===== config.mk =====
export PLATFORM = asap7
export DESIGN_NAME = regfile_wb_ctrl
export DESIGN_NICKNAME = d
export VERILOG_FILES = /design/src/rtl/thread_pkg.sv /design/src/rtl/wb_fifo.sv /design/src/rtl/regfile_wb_ctrl.sv
export SDC_FILE = /design/constraint.sdc
export NUM_CORES = 1
export LEC_CHECK = 0
export BUFFER_PORTS_ARGS = -buffer_cell BUFx4_ASAP7_75t_R
export CAP_MARGIN = 10
export CORE_ASPECT_RATIO = 2
export CORE_UTILIZATION = 40
export CORNER = BC
export DETAILED_ROUTE_END_ITERATION = 10
export PLACE_DENSITY_LB_ADDON = 0.15
export SYNTH_ARGS = -nofsm -noshare
export SYNTH_HDL_FRONTEND = slang
export SYNTH_SLANG_ARGS = --single-unit

===== constraint.sdc =====
# times in ps, capacitances in fF
create_clock -name clk -period 290 [get_ports clk]
set_input_delay 0 -clock clk [delete_from_list [all_inputs] [get_ports clk]]
set_output_delay 0 -clock clk [all_outputs]
set_load 2 [all_outputs]

===== src/rtl/thread_pkg.sv =====
// Shared thread/register-file types for the writeback controller.
// Holds widths, the buffered writeback request and the arbitration select code.
package thread_pkg;
  localparam int NUM_TRD = 8;
  localparam int TRD_W   = 3;
  localparam int REG_W   = 5;
  localparam int DATA_W  = 32;

  typedef struct packed {
    logic [TRD_W-1:0]  trd;
    logic [REG_W-1:0]  rgs;
    logic [DATA_W-1:0] data;
  } wb_req_t;

  typedef enum logic [1:0] {
    SEL_IDLE  = 2'd0,
    SEL_ALU   = 2'd1,
    SEL_SPAWN = 2'd2,
    SEL_FIFO  = 2'd3
  } wb_sel_e;

  // r0/r1 are hard-wired and thread ids beyond the thread count do not exist.
  function automatic logic wr_target_ok(input logic [TRD_W-1:0] trd,
                                        input logic [REG_W-1:0] rgs,
                                        input int               num_trd);
    return (rgs > 5'd1) && (int'(trd) < num_trd);
  endfunction
endpackage


===== src/rtl/wb_fifo.sv =====
// Circular buffer of load-return writebacks with a per-entry valid bit.
// A spawn invalidates every buffered entry (and the one being pushed) of that thread.
module wb_fifo
  import thread_pkg::*;
#(
  parameter int  DEPTH = 4,
  localparam int PTR_W = $clog2(DEPTH),
  localparam int CNT_W = $clog2(DEPTH + 1)
) (
  input  logic             clk,
  input  logic             rst,
  input  logic             push,
  input  wb_req_t          push_req,
  input  logic             pop,
  input  logic             inv_en,
  input  logic [TRD_W-1:0] inv_trd,
  output wb_req_t          head_req,
  output logic             head_vld,
  output logic [CNT_W-1:0] cnt
);
  wb_req_t          mem_q [DEPTH];
  wb_req_t          mem_d [DEPTH];
  logic [DEPTH-1:0] vld_q, vld_d;
  logic [PTR_W-1:0] rd_ptr_q, rd_ptr_d;
  logic [PTR_W-1:0] wr_ptr_q, wr_ptr_d;
  logic [CNT_W-1:0] cnt_q, cnt_d;

  // Next-state for storage, valid bits, pointers and occupancy.
  always_comb begin
    mem_d    = mem_q;
    vld_d    = vld_q;
    rd_ptr_d = rd_ptr_q;
    wr_ptr_d = wr_ptr_q;
    cnt_d    = cnt_q;
    for (int i = 0; i < DEPTH; i++) begin
      if (inv_en && (mem_q[i].trd == inv_trd)) begin
        vld_d[i] = 1'b0;
      end else begin
        vld_d[i] = vld_q[i];
      end
    end
    if (push) begin
      mem_d[wr_ptr_q] = push_req;
      vld_d[wr_ptr_q] = !(inv_en && (push_req.trd == inv_trd));
      wr_ptr_d        = wr_ptr_q + PTR_W'(1);
    end else begin
      wr_ptr_d = wr_ptr_q;
    end
    if (pop) begin
      rd_ptr_d = rd_ptr_q + PTR_W'(1);
    end else begin
      rd_ptr_d = rd_ptr_q;
    end
    case ({push, pop})
      2'b10:   cnt_d = cnt_q + CNT_W'(1);
      2'b01:   cnt_d = cnt_q - CNT_W'(1);
      default: cnt_d = cnt_q;
    endcase
  end

  always_ff @(posedge clk) begin
    if (rst) begin
      mem_q    <= '{default: '0};
      vld_q    <= '0;
      rd_ptr_q <= '0;
      wr_ptr_q <= '0;
      cnt_q    <= '0;
    end else begin
      mem_q    <= mem_d;
      vld_q    <= vld_d;
      rd_ptr_q <= rd_ptr_d;
      wr_ptr_q <= wr_ptr_d;
      cnt_q    <= cnt_d;
    end
  end

  assign head_req = mem_q[rd_ptr_q];
  assign head_vld = vld_q[rd_ptr_q];
  assign cnt      = cnt_q;
endmodule


===== src/rtl/regfile_wb_ctrl.sv =====
// Register-file writeback arbiter: ALU beats spawn beats buffered load returns.
// All register-file port outputs are registered one cycle after selection.
module regfile_wb_ctrl
  import thread_pkg::*;
#(
  parameter int FIFO_DEPTH = 4,
  parameter int NUM_TRD    = 8
) (
  input  logic        clk,
  input  logic        rst,
  input  logic        alu_vld,
  input  logic [2:0]  alu_trd,
  input  logic [4:0]  alu_reg,
  input  logic [31:0] alu_data,
  input  logic        mem_vld,
  input  logic [2:0]  mem_trd,
  input  logic [4:0]  mem_reg,
  input  logic [31:0] mem_data,
  output logic        mem_rdy,
  input  logic        spawn_vld,
  input  logic [2:0]  spawn_trd,
  input  logic [31:0] spawn_arg,
  output logic        spawn_rdy,
  output logic        wr_en,
  output logic [2:0]  wr_trd,
  output logic [4:0]  reg_wr,
  output logic [31:0] wr_data,
  output logic        init,
  output logic [2:0]  new_trd,
  output logic [31:0] init_data,
  output logic [2:0]  fifo_cnt,
  output logic        drop_err
);
  localparam int CNT_W = $clog2(FIFO_DEPTH + 1);

  logic [CNT_W-1:0] cnt_s;
  wb_req_t          head_s;
  logic             head_vld_s;
  wb_sel_e          sel_s;
  logic             push_s, pop_s, inv_s;

  logic        wr_en_q, wr_en_d;
  logic [2:0]  wr_trd_q, wr_trd_d;
  logic [4:0]  reg_wr_q, reg_wr_d;
  logic [31:0] wr_data_q, wr_data_d;
  logic        init_q, init_d;
  logic [2:0]  new_trd_q, new_trd_d;
  logic [31:0] init_data_q, init_data_d;
  logic        drop_err_q, drop_err_d;

  assign mem_rdy   = !rst && (cnt_s < CNT_W'(FIFO_DEPTH));
  assign spawn_rdy = !rst && !alu_vld;

  // One winner per cycle; nothing is consumed while in reset.
  always_comb begin
    sel_s = SEL_IDLE;
    if (rst) begin
      sel_s = SEL_IDLE;
    end else if (alu_vld) begin
      sel_s = SEL_ALU;
    end else if (spawn_vld) begin
      sel_s = SEL_SPAWN;
    end else if (cnt_s != CNT_W'(0)) begin
      sel_s = SEL_FIFO;
    end else begin
      sel_s = SEL_IDLE;
    end
  end

  assign push_s = mem_vld && mem_rdy;
  assign pop_s  = (sel_s == SEL_FIFO);
  assign inv_s  = (sel_s == SEL_SPAWN);

  wb_fifo #(.DEPTH(FIFO_DEPTH)) u_fifo (
    .clk      (clk),
    .rst      (rst),
    .push     (push_s),
    .push_req ('{trd: mem_trd, rgs: mem_reg, data: mem_data}),
    .pop      (pop_s),
    .inv_en   (inv_s),
    .inv_trd  (spawn_trd),
    .head_req (head_s),
    .head_vld (head_vld_s),
    .cnt      (cnt_s)
  );

  // Data outputs only change on a real write or init; strobes default low.
  always_comb begin
    wr_en_d     = 1'b0;
    init_d      = 1'b0;
    drop_err_d  = 1'b0;
    wr_trd_d    = wr_trd_q;
    reg_wr_d    = reg_wr_q;
    wr_data_d   = wr_data_q;
    new_trd_d   = new_trd_q;
    init_data_d = init_data_q;
    case (sel_s)
      SEL_ALU: begin
        if (wr_target_ok(alu_trd, alu_reg, NUM_TRD)) begin
          wr_en_d   = 1'b1;
          wr_trd_d  = alu_trd;
          reg_wr_d  = alu_reg;
          wr_data_d = alu_data;
        end else begin
          drop_err_d = 1'b1;
        end
      end
      SEL_SPAWN: begin
        init_d      = 1'b1;
        new_trd_d   = spawn_trd;
        init_data_d = spawn_arg;
      end
      SEL_FIFO: begin
        // A stale (invalidated) head just retires its slot silently.
        if (!head_vld_s) begin
          drop_err_d = 1'b0;
        end else if (wr_target_ok(head_s.trd, head_s.rgs, NUM_TRD)) begin
          wr_en_d   = 1'b1;
          wr_trd_d  = head_s.trd;
          reg_wr_d  = head_s.rgs;
          wr_data_d = head_s.data;
        end else begin
          drop_err_d = 1'b1;
        end
      end
      default: begin
        wr_en_d = 1'b0;
      end
    endcase
  end

  always_ff @(posedge clk) begin
    if (rst) begin
      wr_en_q     <= 1'b0;
      wr_trd_q    <= 3'd0;
      reg_wr_q    <= 5'd0;
      wr_data_q   <= 32'd0;
      init_q      <= 1'b0;
      new_trd_q   <= 3'd0;
      init_data_q <= 32'd0;
      drop_err_q  <= 1'b0;
    end else begin
      wr_en_q     <= wr_en_d;
      wr_trd_q    <= wr_trd_d;
      reg_wr_q    <= reg_wr_d;
      wr_data_q   <= wr_data_d;
      init_q      <= init_d;
      new_trd_q   <= new_trd_d;
      init_data_q <= init_data_d;
      drop_err_q  <= drop_err_d;
    end
  end

  assign wr_en     = wr_en_q;
  assign wr_trd    = wr_trd_q;
  assign reg_wr    = reg_wr_q;
  assign wr_data   = wr_data_q;
  assign init      = init_q;
  assign new_trd   = new_trd_q;
  assign init_data = init_data_q;
  assign drop_err  = drop_err_q;
  assign fifo_cnt  = 3'(cnt_s);
endmodule


==> results.md <==
* Status: finished with violations
* Failing checks: max-slew violations
* Power per cell area at 13,090 mW/mm2
* Cells after DPL at 1,661
* Synthesized instance count at 1,331
* Vias at 14,486
* Hpwl dp at roughly 2700 um
* First-pass GRT wire length at 6598 um
* Mapped cell area at around 170 um2
* Hold Crit Class: in -> reg
* YS warnings at 1
* Total GRT Usage at 9.664%
* GP Congestion at 0.5429
* Num rows at approximately 110
* Slowest CP cell: DFFHQNx3
* Skew final at 6.045 ps
* Hold Fails Final Rpt at 0
* 1st-iter DRT viols at ~230
* Drc violations at 0
* Input/output buffers at about 200
* Die Area at 519.1 um2
* Hold Path Origin: spawn_arg[22]
* Gr ovfl total at 0
* DR WL/cell at between 2 and 2.5 um
* Clock sinks at 249
* Core area at ~420 um2
* Synth area leaders: DFFHQNx1 (42%), OA211x2 (16%), NAND2x1 (12%), OAI21x1 (5.5%), INVx1 (4.4%)
* Setup crit start: u_fifo.rd_ptr_q[1]
* Post-layout nets at 2,095
* Final setup fails at 0
* Syn-to-layout area delta at 37.75%
* Crit path kind: reg -> reg
* Clock transition at path regs at 17 ps
* Register area share after synthesis at a little over two fifths
* Post-Layout Cell Count at between 2,000 and 2,500
* Initial Util at 40.59%
* Top Ports at approximately 200
* Final worst slack at 3.895 ps
* Critical R2R Launch: u_fifo.rd_ptr_q[1]
* Drt total wl at 4431 um
* Maximum clock rate at 3495 MHz
* DRT Pass-1 Iters at 4
* CP max stage delay at 65 ps
* CTS Buffer Depth at 3
* Share of layout cells above drive strength 1 at 55.02%
* Worst path top cell family by delay: flip-flops
* WP data arrival at approximately 340 ps
* Antenna cell count at 0
* Worst Max-Slew Pin Slew at 356.1 ps
* Area of the multi-input gates at 81.59 um2
* Critical-path maximum fanout at 92
* Final worst-path cycle share at 98.66%
* CTS tree: done
* Slew margin rel. at -11.27%
* Unrepaired setup endpoints after global routing: yes
* Fillers at 2,193
* #FFs+latches synth at 249
* Leakage at roughly 0.15 uW
* Area leader, netlist: DFFHQNx1
* Clk root buf: BUFx8
* Syn Area/Cell at 0.1284 um2
* Post-layout min period at between 200 and 300 ps
* Die width at between 15 and 20 um
* H-tree depth at 1
* Die span in y at between 30 and 40 um
* Synth Net Count at 1,451
* Vias in the first global route at 12,769
* CP cell instances: BUFx6f, NAND2x1, OA211x2, OR3x1, OAI21x1, BUFx2, OAI21x1, BUFx2
* Final hold slack at 2.071 ps
* Clock Latency Late Sink at approximately 67 ps
* WP buf/inv at 3
* Top cell type's share of synthesized area at 42.47%
* Final Total Pwr at 3083 uW
* Max Cap Violations at 0
* WP data required at approximately 350 ps
* Setup crit end kind: flip-flop
* DP Worst Slack at 18.70 ps
* Element type at the critical path start: flip-flop
* Final Max Slew Viols at 76
* Via/cell ratio at 6.594
* Reg area at 72.64 um2
* Synth cell types at 25
* Num CTS Buffers at 14
* VDD IR-drop max at 0.007144 V
* Pin count of the biggest net entering global routing at 165
* Post-route antenna net violation count at 0
logic make-up after synthesis:
| family | count (synthesis) | synth area share [%] |
|---|---|---|
| DFF | 249 | 42.47 |
| AOI/OAI and AO/OA | 407 | 26.80 |
| and+or+nand+nor | 364 | 19.11 |
| xor gates and xnor gates | 19 | 1.782 |
| buffers and inverters | 292 | 9.841 |
final timing paths:
path / endpoint / slack (ps) / cells past startpoint
worst min register to register: wr_data[7] / 44 / 2
worst max-delay path: wr_data[19] / 4 / 8
worst min-delay path: init_data[22] / 2 / 6
worst max register to register: wr_data[19] / 4 / 8
registers in the layout, summed over array words and instances, names as in the netlist:
| register | count |
|---|---|
| u_fifo.mem_q | 160 |
| init | 1 |
| wr_trd | 3 |
| u_fifo.wr_ptr_q | 2 |
| reg_wr | 5 |
| wr_en | 1 |
| init_data | 32 |
| u_fifo.cnt | 3 |
| new_trd | 3 |
| u_fifo.rd_ptr_q | 2 |
| u_fifo.vld_q | 4 |
| drop_err | 1 |
| wr_data | 32 |
tightest hold or removal path, delay by kind of cell:
| family | cells | cell delay [ps] |
|---|---|---|
| AO/OA/AOI/OAI | 1 | 15 |
| buffers and inverters | 5 | 64 |
routing by layer:
metal,track usage (%),wire length (um),vias to the layer above,part of all wire (%)
M3,21.94,2368,681,53
M1,-,-,5797,-
M7,0,1,-,0.023
M2,20.85,1667,7917,38
M6,0,0,2,0
M4,1.809,294,87,6.6
M5,1.776,99,2,2.2
timing repair:
| action | in CTS | in global routing |
|---|---|---|
| hold buffers | 338 | 173 |
| setup endpoints to repair | 0 | 33 |
| setup buffers | 0 | 1 |
| hold endpoints to repair | 241 | 170 |
| resized for setup | 0 | 1 |
placed cells by master (no fill, tap or decap), types with 5 or more instances in the layout:
cell / count
NAND2x1: 244
INVx3: 5
NOR2x1: 7
BUFx3: 17
XNOR2x2: 18
BUFx16f: 12
OR4x1: 46
AND3x1: 10
AO21x1: 39
INVx1: 171
OAI21x1: 80
OA211x2: 240
OA21x2: 43
BUFx6f: 17
OR3x2: 5
OR3x1: 41
BUFx2: 511
DFFHQNx1: 248
BUFx4: 202
AND2x2: 6
area by class of cell:
cell class	count	area share (%)
Sequential cell	249	30.84
Timing Repair Buffer	747	26.26
Multi-Input combinational cell	790	34.64
Clock buffer	17	2.006
Inverter	173	3.232
Clock inverter	7	0.3714
Tap cell	214	2.650
synthesized netlist by cell type (all sizes together):
library cell  count
OR3              46
OAI21            80
AO32              1
XNOR2            18
AND2              6
NOR2              9
INV             173
XOR2              1
OA211           240
OA31              1
BUF             119
AO21             39
DFFHQN          249
AND3             10
OR2               1
AND4              2
OA21             43
NAND2           244
AOI21             3
OR4              46
where the power goes:
part,switching (uW),internal (uW),leakage (uW)
combinational,271,401,0.106
sequential,49.7,1390,0.0407
clock,494,475,0.00525
total,815,2270,0.152
through the flow:
stage               util [%]  TNS [ps]  area (um2)
finish                 55.91         0       235.5
detailed placement     45.70         0       192.5
floorplan                  -         0       171.0
global placement       45.70         0       192.5
CTS                    52.88         0       222.7
global route           55.91    -2.121       235.5
Power figures use the tool's default switching activity.
